`src/rtl/time_countdown.sv`:
```
// Seconds countdown timer with run/pause control and a 1 s prescaler.
// Build option: define TIME_COUNTDOWN_AUTO_RELOAD_EN to auto-reload at zero.
//
// Ports:
//   clk       system clock, rising edge
//   rst       async active-low reset
//   load      load request, Time <= load_val, go IDLE
//   load_val  seconds to load
//   start     begin (IDLE) or resume (PAUSE) counting
//   pause     suspend counting (RUN only)
//   Time      remaining seconds (registered)
//   running   high in RUN
//   done      one-cycle pulse when a count reaches 0
//   expired   high in EXPIRED
module time_countdown #(
  parameter int CLK_HZ = 100000000,
  parameter int W      = 16
) (
  input  logic         clk,
  input  logic         rst,
  input  logic         load,
  input  logic [W-1:0] load_val,
  input  logic         start,
  input  logic         pause,
  output logic [W-1:0] Time,
  output logic         running,
  output logic         done,
  output logic         expired
);

  localparam int PW = $clog2(CLK_HZ);
  localparam logic [PW-1:0] PTC = PW'(CLK_HZ - 1);

  typedef enum logic [1:0] {
    S_IDLE,
    S_RUN,
    S_PAUSE,
    S_EXP
  } state_t;

  state_t        state_q, state_d;
  logic [W-1:0]  time_q, time_d;
  logic [W-1:0]  reload_q, reload_d;
  logic [PW-1:0] presc_q, presc_d;
  logic          done_q, done_d;
  logic          tick;

  assign tick = (presc_q == PTC);

  always_ff @(posedge clk or negedge rst) begin
    if (!rst) begin
      state_q  <= S_IDLE;
      time_q   <= '0;
      reload_q <= '0;
      presc_q  <= '0;
      done_q   <= 1'b0;
    end else begin
      state_q  <= state_d;
      time_q   <= time_d;
      reload_q <= reload_d;
      presc_q  <= presc_d;
      done_q   <= done_d;
    end
  end

  always_comb begin
    state_d  = state_q;
    time_d   = time_q;
    reload_d = reload_q;
    presc_d  = presc_q;
    done_d   = 1'b0;
    if (load) begin
      time_d   = load_val;
      reload_d = load_val;
      presc_d  = '0;
      state_d  = S_IDLE;
    end else begin
      unique case (state_q)
        S_IDLE: begin
          // pause outranks start even though it has no effect here
          if (!pause && start && time_q != '0) begin
            state_d = S_RUN;
            presc_d = '0;
          end
        end
        S_RUN: begin
          presc_d = tick ? '0 : presc_q + PW'(1);
          if (tick) begin
            if (time_q > W'(1)) begin
              time_d = time_q - W'(1);
            end else if (time_q == W'(1)) begin
              done_d = 1'b1;
`ifdef TIME_COUNTDOWN_AUTO_RELOAD_EN
              time_d = reload_q;
              if (reload_q == '0) begin
                state_d = S_EXP;
              end
`else
              time_d  = '0;
              state_d = S_EXP;
`endif
            end
          end
          // a pause on the final tick loses to expiry
          if (pause && state_d != S_EXP) begin
            state_d = S_PAUSE;
          end
        end
        S_PAUSE: begin
          // prescaler is held, so the partial second resumes intact
          if (!pause && start) begin
            state_d = S_RUN;
          end
        end
        S_EXP: begin
          state_d = S_EXP;
        end
        default: begin
          state_d = S_IDLE;
        end
      endcase
    end
  end

  assign Time    = time_q;
  assign done    = done_q;
  assign running = (state_q == S_RUN);
  assign expired = (state_q == S_EXP);

endmodule

```
`config.mk`:
```
export PLATFORM = asap7
export DESIGN_NAME = time_countdown
export DESIGN_NICKNAME = d
export VERILOG_FILES = /design/src/rtl/time_countdown.sv
export SDC_FILE = /design/constraint.sdc
export NUM_CORES = 1
export LEC_CHECK = 0
export BUFFER_PORTS_ARGS = -buffer_cell BUFx4_ASAP7_75t_R
export CORE_MARGIN = 1
export CORE_UTILIZATION = 40
export CORNER = TC
export DETAILED_ROUTE_END_ITERATION = 10
export PLACE_DENSITY_LB_ADDON = 0.08
export RECOVER_POWER = 25
export SYNTH_ARGS = -nofsm -noshare
export SYNTH_HDL_FRONTEND = slang
export SYNTH_SLANG_ARGS = --single-unit
```
`constraint.sdc`:
```
# times in ps, capacitances in fF
create_clock -name clk -period 510 [get_ports clk]
set_input_delay 25.5 -clock clk [delete_from_list [all_inputs] [get_ports clk]]
set_output_delay 25.5 -clock clk [all_outputs]
set_load 1 [all_outputs]
```
== Word level (Yosys, flattened, before mapping) ==
Cells that the tools add are included.
Widths: inputs -> output; s select.

* Muxes and demuxes: 24
* Order comparisons: 1
* Equal/unequal tests: 8
* Reductions and logical operators: 13
* Add/sub/neg operators: 2

{| class="wikitable"
|+ Operators by type and width
! cell !! number
|-
| $mux 27 || 3
|-
| $mux 16 || 5
|-
| $pmux 27 s2 || 1
|-
| $add 27x1->27 const B || 1
|-
| $eq 27x27->1 const B || 1
|-
| $mux 2 || 9
|-
| $eq 16x1->1 const B || 1
|-
| $gt 16x1->1 const B || 1
|-
| $reduce_bool 16->1 || 1
|-
| $sub 16x1->16 const B || 1
|-
| $pmux 2 s4 || 1
|-
| $ne 3x3->1 const B || 2
|-
| $reduce_bool 3->1 || 2
|-
| $mux 1 || 5
|-
| $eq 2x2->1 const B || 2
|-
| $reduce_and 2->1 || 2
|-
| $reduce_bool 2->1 || 2
|-
| $logic_and 1x1->1 || 3
|-
| $reduce_and 3->1 || 1
|-
| $eq 2x1->1 const B || 1
|-
| $logic_not 2->1 || 1
|-
| $ne 2x2->1 const B || 1
|-
| $logic_not 1->1 || 1
|}

* Input port bits: 21
* Output and inout bits: 19
* Bits in registers: 46

== Logic depth before layout (Yosys ltp) ==
Gate-level depths: netlist of run 1.

* Depth after elaboration: 11
* Depth in mapped cells: 8

== Least setup slack after synthesis of run 1 ==
No wires, ideal clock.

* Path kind: register to register
* From: reg presc_q[15]
* To: reg time_q[4], in the netlist Time[4]
* Path slack: 158.1 ps
* Arrival time: 331.3 ps
* Stages on the path, launching flop included: 8
* Required time: 489.5 ps
* Cell sequence: DFFASRHQNx1 -> OR4x1 -> OR3x1 -> OR4x2 -> NAND2x2 -> BUFx6f -> AND4x1 -> AO221x2

* Longest elaborated chain between the ends: 3

{| class="wikitable"
|+ Ends and longest elaborated chain
! what !! line !! RTL
|-
| start, declared || 44 || <nowiki>logic [PW-1:0] presc_q, presc_d;</nowiki>
|-
| start signal, assigned || 61 || <nowiki>presc_q <= presc_d;</nowiki>
|-
| $eq 27x27->1 || 48 || <nowiki>assign tick = (presc_q == PTC);</nowiki>
|-
| $reduce_bool 2->1 (no source line) || - ||
|-
| $reduce_and 3->1 (no source line) || - ||
|-
| end signal, assigned || 59 || <nowiki>time_q <= time_d;</nowiki>
|-
| end, declared || 42 || <nowiki>logic [W-1:0] time_q, time_d;</nowiki>
|}

No other way between the ends.
A chain may end at the register's enable or synchronous reset.

== Final worst setup path of run 1 ==
* From: reg time_q[10], in the netlist Time[10]
* To: reg presc_q[17]

* Longest elaborated chain between the ends: 4

{| class="wikitable"
|+ Ends and longest elaborated chain
! what !! line !! RTL
|-
| $reduce_bool 16->1 || 81 || <nowiki>if (!pause && start && time_q != '0) begin</nowiki>
|-
| $logic_and 1x1->1 || 81 ||
|-
| $ne 3x3->1 (no source line) || - ||
|-
| $reduce_and 2->1 (no source line) || - ||
|}

No other way between the ends.

==> results of run 1 <==
-- cell families after synthesis --
family / count (synthesis)
simple gates: 138
compound gates: 72
flops: 46
buf+inv: 36
xor+xnor: 8
other cells: 1
-- worst max-delay path: cells and delay by family (launching register included) --
family             cells  cell delay [ps]
DFF                    1               85
AOI/OAI and AO/OA      2               88
and+or+nand+nor        4              212
-- how the worst max path moves through the flow --
stage,slack [ps],depth (start not counted),from,to
2_1_floorplan,158,7,presc_q[15],Time[4]
3_3_place_gp,110,6,presc_q[15],Time[4]
3_5_place_dp,110,6,presc_q[15],Time[4]
4_1_cts,103,6,presc_q[0],Time[4]
5_1_grt,86,6,Time[10],presc_q[17]
6_report,100,6,Time[10],presc_q[17]
-- flip-flops by register name, summed over array words and instances, names as in the netlist --
name / cells
Time: 16
presc_q: 27
done: 1
state_q: 2
-- final cells by class --
cell class                 instances  area, µm²  area share (%)
tie                               46      2.012           3.970
timing repair buffer              52      4.899           9.666
tap                               74      2.158           4.258
clock inverter                     2     0.1895          0.3740
inverter                          24      1.064           2.100
clock buffer                       6     0.5686           1.122
multi-input combinational        218      22.35           44.10
sequential                        46      17.44           34.41
-- layout by cell type, fill, tap and decap left out, types with 2 or more instances in the layout --
cell type	netlist	final
BUFx4	0	38
AO21x1	21	21
AO221x2	4	4
INVx1	23	23
XOR2x2	7	7
DFFASRHQNx1	46	46
AND5x1	4	4
OR2x2	9	9
AND3x1	22	22
OR5x1	6	6
AO32x1	6	6
AO221x1	2	2
AND2x2	18	18
AND4x1	8	8
OR4x1	18	18
NAND2x1	13	13
TIEHIx1	1	46
OA21x2	2	2
OR3x1	27	27
BUFx2	8	19
OA211x2	9	9
AOI21x1	7	7
NOR2x1	10	10
OAI21x1	16	16
AOI211x1	2	2
-- metal layers --
layer / GRT usage (%) / up-vias / part of all wire (%)
M1: - / 1246 / -
M2: 17.20 / 1877 / 41
M3: 14.29 / 150 / 50
M4: 2.486 / 26 / 6.6
M5: 1.797 / 0 / 2.4
M6: 0 / 0 / 0
M7: 0 / - / 0
-- what timing repair did --
action                                  CTS  global route
endpoints found under the setup margin    0             0
endpoints found under the hold margin    53             2
hold buffers                             11             2
setup buffers                             0             0
-- Yosys cell counts --
| cell | n |
|---|---|
| AO211x2 | 1 |
| XNOR2x2 | 1 |
| OR4x2 | 1 |
| TIEHIx1 | 1 |
| AND3x2 | 1 |
| AO221x1 | 2 |
| OR2x2 | 9 |
| OAI21x1 | 16 |
| NOR2x1 | 10 |
| BUFx6f | 1 |
| AO32x1 | 6 |
| AO22x1 | 1 |
| AND3x1 | 22 |
| NAND2x2 | 1 |
| AND5x1 | 4 |
| OA211x2 | 9 |
| AOI21x1 | 7 |
| AO221x2 | 4 |
| INVx1 | 23 |
| AND2x2 | 18 |
| BUFx2 | 8 |
| AO21x2 | 1 |
| AOI211x1 | 2 |
| INVx2 | 1 |
| XOR2x2 | 7 |
| OR4x1 | 18 |
| OR5x1 | 6 |
| DFFASRHQNx1 | 46 |
| AND4x1 | 8 |
| OR3x1 | 27 |
| OA21x2 | 2 |
| AO21x1 | 21 |
| NAND2x1 | 13 |
| BUFx3 | 3 |
-- power by group --
group	internal, W	switching, W
logic	0.0000267	0.0000253
clock network	0.0000205	0.0000379
registers	0.0000775	0.00000893
total	0.000125	0.0000721
-- metrics by stage --
stage          cells  setup slack, ps
2_1_floorplan    346            158.1
3_3_place_gp     447            110.1
3_5_place_dp     447            110.2
4_1_cts          466            103.4
5_1_grt          468            86.10
6_report         468            99.73
==> results by group, run 1 <==
Clock network
  • Clock buffer depth: 2
  • Post_cts resized: 0
  • Skew-Pair Late Insertion Delay: 60 ps
  • Clk slew on worst S/H paths: roughly 48 ps
  • CTS Buf Count: 5
  • CTS Sinks: between 40 and 50
  • H-Tree Depth: 2
  • CTS tree: built
  • CTS Root Cell: BUFx2

Worst setup path
  • Critical-path cell list: AND4x1, AND5x1, AO21x1, AO21x2, OR2x2, AND3x2
  • Reg-to-reg critical path startpoint: Time[10]
  • Startpoint Class: flip-flop
  • CP peak stage delay: around 85 ps
  • Worst-case reg-to-reg path depth: 6
  • Reg2reg end: presc_q[17]
  • CP Data Arrival Time: about 450 ps
  • Worst EP required: between 500 and 600 ps
  • Crit Path Category: flip-flop to flip-flop
  • Slowest stage cell, crit path: DFFASRHQNx1
  • Crit end category: flip-flop
  • Reg2Reg Setup Slack: 100 ps
  • CP Max Fanout: 26

Synthesis
  • Adder-cell share of the synthesized area: 0%
  • Compound-cell area share of the yosys netlist: ~20%
  • Xor and xnor fraction of the mapped netlist area: 3.063%
  • Library cells used by synthesis: 34
  • Post-Synthesis Cells: ~300
  • Netlist Area Pre-Place: roughly 42 µm²
  • Seq/Total Area, Yosys: 41.63%
  • Main combinational cell family by area after synthesis: simple AND/OR/NAND/NOR gates
  • Synth area leaders: DFFASRHQNx1 42%, OR3x1 5.6%, AND3x1 4.6%
  • YS warnings: 1
  • Seq cells post-synth: between 40 and 50
  • Simple-gate share of the synthesized area: a little under a third
  • Post-Syn Area per Cell: roughly 0.14 µm²
  • Yosys top cell by area: DFFASRHQNx1
  • Top-area cell type share of the netlist area: roughly two fifths

Timing
  • Final slew viol count: 0
  • Final setup TNS: 0 ps
  • Finish-stage setup viols: 0
  • Worst hold margin: 3.150 ps
  • Slew headroom: 51.58%
  • Period minus WS final: ~410 ps
  • Peak Freq: 2437 MHz
  • Least-Margin Pin Slew: about 150 ps
  • Fin crit share: just over 80%
  • Final Hold Vio Count: 0
  • Clk_skew: approximately 7.9 ps
  • Unrepaired setup endpoints after global routing: no

GRT
  • First-pass GRT wire length: approximately 1.4 mm
  • Number of global-route vias before repair: about 3,000
  • Total Routing Usage GR: under 10%
  • Largest net degree at the start of global routing: 36
  • Total gr overflow: 0

Floorplanning
  • Die Wd: ~12 µm
  • Rows: 37
  • Boundary pin count: 40
  • Core area: 102.0 µm²
  • Die Y: roughly 12 µm
  • Starting Density: roughly two fifths
  • Full die area: between 100 and 150 µm²

Drt
  • Wl on M2: ~360 µm
  • Via count: 3,299
  • Initial DRT Pass Iterations: 2
  • Wire length per cell: between 1.5 and 2 µm
  • DR vias/cell: between 7 and 8
  • DRC: 0
  • M3 Wirelength: ~440 µm
  • Antenna Violating Nets Remaining: 0
  • First DRT Iteration DRCs: 108
  • DRT Wirelength: around 870 µm
  • M4 wire len: about 58 µm

Placed design
  • Post-detail-place hpwl: 623.4 µm
  • Port Buffer Count: 39
  • Placement Cell Area: 49.00 µm²
  • Routability Congestion: 0.5220

Finish
  • Final core occ: a little under 50%
  • Diodes inserted: 0
  • Fillers: 574
  • Share of cells above drive strength 1: between 20% and 30%
  • Finished Cell Area: 50.68 µm²
  • Post-layout net count: between 400 and 500
  • Area Overhead vs Synth: 20.99%

Min path
  • Hold Crit Class: input pin to flip-flop
  • Worst hold endpoint: Time[9]
  • Hold depth: 3
  • HP Start: load_val[9]

Status
  • Status: completed

Power and ir drop
  • Peak supply drop: roughly 1.7 mV
  • Power Density: between 3000 and 4000 nW/µm²
  • Pwr Total: just under 0.0002 W
  • Leakage dissipation: around 35 nW

Flow run
  • Max-Cap Viols: 0
No activity file was read; power rests on OpenSTA's default activity.
==> run 2: changes to the inputs <==
==> constraint.sdc (replaced) <==
# times in ps, capacitances in fF
create_clock -name clk -period 340 [get_ports clk]
set_input_delay 17 -clock clk [delete_from_list [all_inputs] [get_ports clk]]
set_output_delay 17 -clock clk [all_outputs]
set_load 1 [all_outputs]
==> run 2 against run 1 <==
The run now ends with negative setup slack unresolved; utilization increased by 4.2 points; non-clock buffer count increased by 46; sequential power increased by 45%; sequential share of layout area decreased by 2.7 points; largest power group unchanged.
==> results by group, run 2 (synthesis results as in run 1) <==
Status
  • Failing checks: negative setup slack
  • Status: complete, but fails checks

Finish
  • Area Overhead vs Synth: 31.33%
  • Share of cells above drive strength 1: 37.73% (+8.3 points)
  • Post-layout net count: 460 (+11%)
  • Max FFs per register: 27 (unchanged)
  • Diodes inserted: 0 (unchanged)
  • Highest-count cells in the layout ignoring fill and taps: 46 x DFFASRHQNx1, 46 x TIEHIx1, 41 x BUFx3, 39 x BUFx4, 27 x OR3x1
  • Top reg by flops: presc_q
  • Biggest regs: presc_q x27, Time x16, state_q x2

Floorplanning
  • Full die area: 149.6 µm² (unchanged)
  • Die Wd: 12.23 µm (unchanged)
  • Die Y: 12.23 µm (unchanged)
  • Boundary pin count: 40 (unchanged)
  • Starting Density: 41.08% (unchanged)
  • Rows: 37 (unchanged)
  • Core area: 102.0 µm² (unchanged)

Timing
  • Final WS setup: -1.643 ps (-101.4 ps)
  • Slew headroom: 33.17% (-18 points)
  • Final Hold Vio Count: 0 (unchanged)
  • Least-Margin Pin Slew: 213.9 ps (+58.91 ps)
  • Clk_skew: 6.618 ps (-1.236 ps)
  • Final slew viol count: 0 (unchanged)
  • Final setup TNS: -1.643 ps (-1.643 ps)
  • Period minus WS final: 341.6 ps (-68.63 ps)
  • Worst hold margin: 5.505 ps (+2.355 ps)
  • Fin crit share: 100.5% (+20 points)
  • Finish-stage setup viols: 1 (+1)
  • Unrepaired setup endpoints after global routing: yes
  • Peak Freq: 2927 MHz (+20%)

Worst setup path
  • Worst Path Buf+Inv: 0 (unchanged)
  • Reg2Reg Setup Slack: -2 ps (-101 ps)
  • Crit Path Category: flip-flop to flip-flop
  • Crit path max-delay family: simple AND/OR/NAND/NOR gates
  • CP Data Arrival Time: 383 ps (-70 ps)
  • Worst EP required: 382 ps (-171 ps)
  • Critical-path cell list: OR5x1, OR5x1, AO211x2, OR4x2, XOR2x2, AND2x2
  • Slowest stage cell, crit path: DFFASRHQNx1
  • Crit end category: flip-flop
  • Startpoint Class: flip-flop
  • Critical path's most frequent cell: OR5x1
  • CP Max Fanout: 5 (-81%)
  • CP peak stage delay: 70 ps (-15 ps)

Drt
  • Initial DRT Pass Iterations: 4 (+2)
  • First DRT Iteration DRCs: 88 (-19%)
  • DRT Wirelength: 918 µm (+5.0%)
  • DRC: 0 (unchanged)
  • Antenna Violating Nets Remaining: 0 (unchanged)
  • Wire length per cell: 1.786 µm (-4.4%)
  • Via count: 3,403 (+3.2%)
  • DR vias/cell: 6.621 (-6.1%)

Clock network
  • CTS tree: built
  • CTS Buf Count: 5 (unchanged)
  • CTS Sinks: 46 (unchanged)
  • Skew-Pair Late Insertion Delay: 57 ps (-2 ps)
  • Clock buffer depth: 2 (unchanged)
  • CTS Root Cell: BUFx2
  • H-Tree Depth: 2 (unchanged)
  • Clk slew on worst S/H paths: 43 ps (-4 ps)

Power and ir drop
  • Leakage dissipation: 43.13 nW (+24%)
  • Peak supply drop: 1.707 mV (-0.77%)
  • Power Density: 5648 nW/µm² (+45%)

Placed design
  • Port Buffer Count: 39 (unchanged)
  • Worst setup slack after placement: -1.145 ps (-111.3 ps)
  • Post-detail-place hpwl: 666.8 µm (+7.0%)
  • Routability Congestion: 0.5264 (+0.84%)

GRT
  • Largest net degree at the start of global routing: 47 (+31%)
  • First-pass GRT wire length: 1.507 mm (+4.7%)
  • Total gr overflow: 0 (unchanged)
  • Total Routing Usage GR: 7.646% (+0.34 points)
  • Number of global-route vias before repair: 3,189 (+6.2%)

Flow run
  • Max-Cap Viols: 0 (unchanged)

Min path
  • Hold Crit Class: input pin to flip-flop
[run 2: cell count changes in the layout (fill, tap and decap cells not counted), sizes merged]
| cell | before | now |
|---|---|---|
| INV | 26 | 24 |
| BUF | 58 | 106 |
[run 2: routing by layer]
layer | GRT usage [%] | wire length [µm] | share of wire, % | up-vias
M1 | - | - | - | 1338
M2 | 17.43 | 364 | 40 | 1885
M3 | 15.70 | 469 | 51 | 155
M4 | 2.245 | 63 | 6.9 | 25
M5 | 1.879 | 21 | 2.3 | 0
M6 | 0 | 0 | 0 | 0
M7 | 0 | 0 | 0 | -
[run 2: metrics by stage]
step	area, µm²	total power [W]	utilization (%)	instances
final	55.01	0.0003107	53.95	514
after global routing	55.01	0.0003232	53.95	514
after CTS	54.44	0.0003114	53.40	509
after detailed placement	52.49	0.0002189	51.48	486
after global placement	52.49	0.0002186	51.48	486
after floorplan	43.93	0.0001838	-	346
[run 2: layout make-up]
type	instances	area (µm²)
inverters	24	1.064
clock buffers	8	0.8165
fillers	552	46.95
flip-flops and latches	46	17.44
tie cells	46	2.012
repair buffers	98	9.025
multi-input cells	218	22.50
well taps	74	2.158
[run 2: worst min-delay path, stage by stage]
cell	delay, ps
BUFx2	15
BUFx4	24
AO221x1	28
[run 2: path summary, 6_finish.rpt]
| path | from | to | cells after the start |
|---|---|---|---|
| max in group asynchronous | rst | presc_q[24] | 3 |
| min | load_val[10] | Time[10] | 3 |
| max reg2reg | presc_q[0] | presc_q[15] | 6 |
| min in group asynchronous | rst | presc_q[2] | 3 |
| max | presc_q[0] | presc_q[15] | 6 |
| min reg2reg | presc_q[6] | presc_q[6] | 2 |
[run 2: power by group]
part	total [W]	leakage, nW	internal, W	switching [W]
Sequential	0.000125	7.22	0.000116	0.00000893
Clock	0.0000913	0.955	0.0000400	0.0000512
Combinational	0.0000942	35.0	0.0000492	0.0000450
[run 2: what timing repair did]
action	4_1_cts	5_1_grt
pin swaps	0	14
cloned	0	1
gates resized for setup	2	5
hold endpoints to repair	58	1
hold buffers	15	1
setup buffers	0	3
setup endpoints to repair	12	23
==> run 3: changes to the inputs <==
--- a/config.mk
+++ b/config.mk
@@ -12,6 +12,7 @@
 export DETAILED_ROUTE_END_ITERATION = 10
 export PLACE_DENSITY_LB_ADDON = 0.08
 export RECOVER_POWER = 25
+export SETUP_SLACK_MARGIN = 20.0
 export SYNTH_ARGS = -nofsm -noshare
 export SYNTH_HDL_FRONTEND = slang
 export SYNTH_SLANG_ARGS = --single-unit
==> run 3 against run 2 <==
The flow now finishes without violations; maximum frequency up 2.7%; routed wire length rose by 6.3%; global-route usage grew 0.34 points; cell area up 2.7%; hold slack improved by 0.78 ps; highest routed layer unchanged; power is 4.5% lower; count of clock-buffer cells in the layout decreased by 1; first-iteration DRC count grew 3.4%; largest power group unchanged.
==> results by group, run 3 (synthesis results as in run 1) <==
Status
  • Status: completed

Drt
  • Wire length per cell: 1.859 µm (+4.1%)
  • DRT Wirelength: 976 µm (+6.3%)
  • DRC: 0 (unchanged)
  • First DRT Iteration DRCs: 91 (+3.4%)
  • Initial DRT Pass Iterations: 3 (-1)
  • DR vias/cell: 6.691 (+1.1%)
  • Antenna Violating Nets Remaining: 0 (unchanged)
  • Via count: 3,513 (+3.2%)

Worst setup path
  • Crit end category: flip-flop
  • Critical path's most frequent cell: OR5x1
  • Reg-to-reg critical path startpoint: presc_q[3]
  • CP Data Arrival Time: 375 ps (-8 ps)
  • Crit Path Category: flip-flop to flip-flop
  • Critical-path cell list: OR5x1, OR5x1, AO211x2, OR4x1, XOR2x2, AND2x2
  • Startpoint Class: flip-flop
  • Crit path max-delay family: simple AND/OR/NAND/NOR gates
  • Slowest stage cell, crit path: DFFASRHQNx1
  • Worst EP required: 382 ps (about the same)
  • CP peak stage delay: 68 ps (-2 ps)
  • CP Max Fanout: 6 (+1)
  • Worst Path Buf+Inv: 0 (unchanged)
  • Worst-case reg-to-reg path depth: 6 (unchanged)
  • Reg2reg end: presc_q[15]
  • Reg2Reg Setup Slack: 7 ps (+9 ps)
  • Crit path from: presc_q[3]

Min path
  • Hold Crit Class: input pin to flip-flop
  • HP Start: load_val[8]
  • Worst hold endpoint: Time[8]
  • Hold depth: 3 (unchanged)

Floorplanning
  • Full die area: 149.6 µm² (unchanged)
  • Die Wd: 12.23 µm (unchanged)
  • Rows: 37 (unchanged)
  • Core area: 102.0 µm² (unchanged)
  • Die Y: 12.23 µm (unchanged)
  • Boundary pin count: 40 (unchanged)
  • Starting Density: 41.08% (unchanged)

Finish
  • Share of cells above drive strength 1: 40.13% (+2.4 points)
  • Max FFs per register: 27 (unchanged)
  • Biggest regs: presc_q x27, Time x16, state_q x2
  • Diodes inserted: 0 (unchanged)
  • Area Overhead vs Synth: 34.81%
  • Top reg by flops: presc_q
  • Post-layout net count: 472 (+2.6%)
  • Highest-count cells in the layout ignoring fill and taps: 46 x DFFASRHQNx1, 46 x TIEHIx1, 46 x BUFx3, 39 x BUFx4, 27 x OR3x1

Power and ir drop
  • Comb pwr share: 34.3% (+4.0 points)
  • Sequential share of power: 42.0% (+1.7 points)
  • Power Density: 5254 nW/µm² (-7.0%)
  • Int Pwr: 0.0001903 W (-7.4%)
  • Clk pwr share: 23.7% (-5.7 points)
  • Switching Share: 35.85% (+2.0 points)
  • Switching pwr: 0.0001064 W (+1.1%)
  • Leakage dissipation: 44.92 nW (+4.2%)
  • Peak supply drop: 1.929 mV (+13%)

Clock network
  • CTS tree: built
  • Clk slew on worst S/H paths: 41 ps (-2 ps)
  • Clock buffer depth: 2 (unchanged)
  • CTS Sinks: 46 (unchanged)
  • Skew-Pair Late Insertion Delay: 57 ps (about the same)
  • H-Tree Depth: 2 (unchanged)
  • CTS Buf Count: 5 (unchanged)
  • CTS Root Cell: BUFx2

Timing
  • Clk_skew: 6.358 ps (-0.2601 ps)
  • Period minus WS final: 332.8 ps (-8.823 ps)
  • Worst hold margin: 6.280 ps (+0.7752 ps)
  • Least-Margin Pin Slew: 208.3 ps (-5.595 ps)
  • Finish-stage setup viols: 0 (-1)
  • Final Hold Vio Count: 0 (unchanged)
  • Slew headroom: 34.92% (+1.7 points)
  • Peak Freq: 3005 MHz (+2.7%)
  • Fin crit share: 97.89% (-2.6 points)
  • Final WS setup: 7.180 ps (+8.823 ps)
  • Final slew viol count: 0 (unchanged)
  • Unrepaired setup endpoints after global routing: yes

Flow run
  • Max-Cap Viols: 0 (unchanged)

Placed design
  • Worst setup slack after placement: 7.167 ps (+8.313 ps)
  • Routability Congestion: 0.5491 (+4.3%)
  • Post-detail-place hpwl: 680.1 µm (+2.0%)
  • Port Buffer Count: 39 (unchanged)

GRT
  • Total Routing Usage GR: 7.981% (+0.34 points)
  • Number of global-route vias before repair: 3,302 (+3.5%)
  • First-pass GRT wire length: 1.568 mm (+4.0%)
  • Largest net degree at the start of global routing: 47 (unchanged)
  • Total gr overflow: 0 (unchanged)
## run 3: changes by cell type in the layout (fill, tap and decap cells not counted), sizes merged
cell | previous run | this run
BUF | 106 | 116
OR2 | 9 | 10
## run 3: metrics by stage
step           TNS (ps)  utilization [%]  total power, W  std cells  cell area, µm²
2_1_floorplan    -39.16                -       0.0001875        346           44.41
5_1_grt          -2.208            55.38       0.0003089        525           56.47
3_5_place_dp          0            51.19       0.0002192        479           52.20
6_report              0            55.38       0.0002967        525           56.47
4_1_cts               0            54.04       0.0002942        511           55.10
3_3_place_gp          0            51.19       0.0002193        479           52.20
## run 3: worst min-delay path, cell delays in order
cell     delay, ps
BUFx2           15
BUFx4           24
AO221x2         30
## run 3: cell type report
class                      instances  area (µm²)
fill                             563       45.49
multi-input combinational        219       23.17
sequential                        46       17.44
timing repair buffer             109       10.12
tap                               74       2.158
tie                               46       2.012
inverter                          24       1.064
clock buffer                       7      0.5103
## run 3: per-layer routing
layer  track usage (%)  up-vias  wire length, µm
M7                   0        -                0
M6                   0        0                0
M5               1.769        0               20
M4               2.326       21               66
M3               17.19      160              513
M2               17.39     1970              376
M1                   -     1362                -
## run 3: repair_timing
action                                  CTS  global route
pin swaps                                13            15
setup buffers                             9             9
endpoints found under the setup margin   31            34
hold endpoints to repair                 58             2
hold buffers                             15             2
resized for setup                         6             6
cloned                                    1             3
## run 3: worst max path at each step
| stage | cells after the start | slack (ps) | to |
|---|---|---|---|
| final | 6 | 7 | presc_q[15] |
| after global routing | 6 | -2 | presc_q[15] |
| after CTS | 6 | 6 | presc_q[15] |
| after detailed placement | 6 | 7 | presc_q[15] |
| after global placement | 6 | 8 | presc_q[15] |
| after floorplan | 7 | -11 | Time[4] |
## run 3: power groups by stage
stage                      Clock, W  Combinational [W]  Sequential, W
after global placement            0          0.0000895       0.000130
after global routing      0.0000764           0.000107       0.000125
final                     0.0000702           0.000102       0.000125
after detailed placement          0          0.0000896       0.000130
after floorplan                   0          0.0000565       0.000131
after CTS                 0.0000719          0.0000975       0.000125
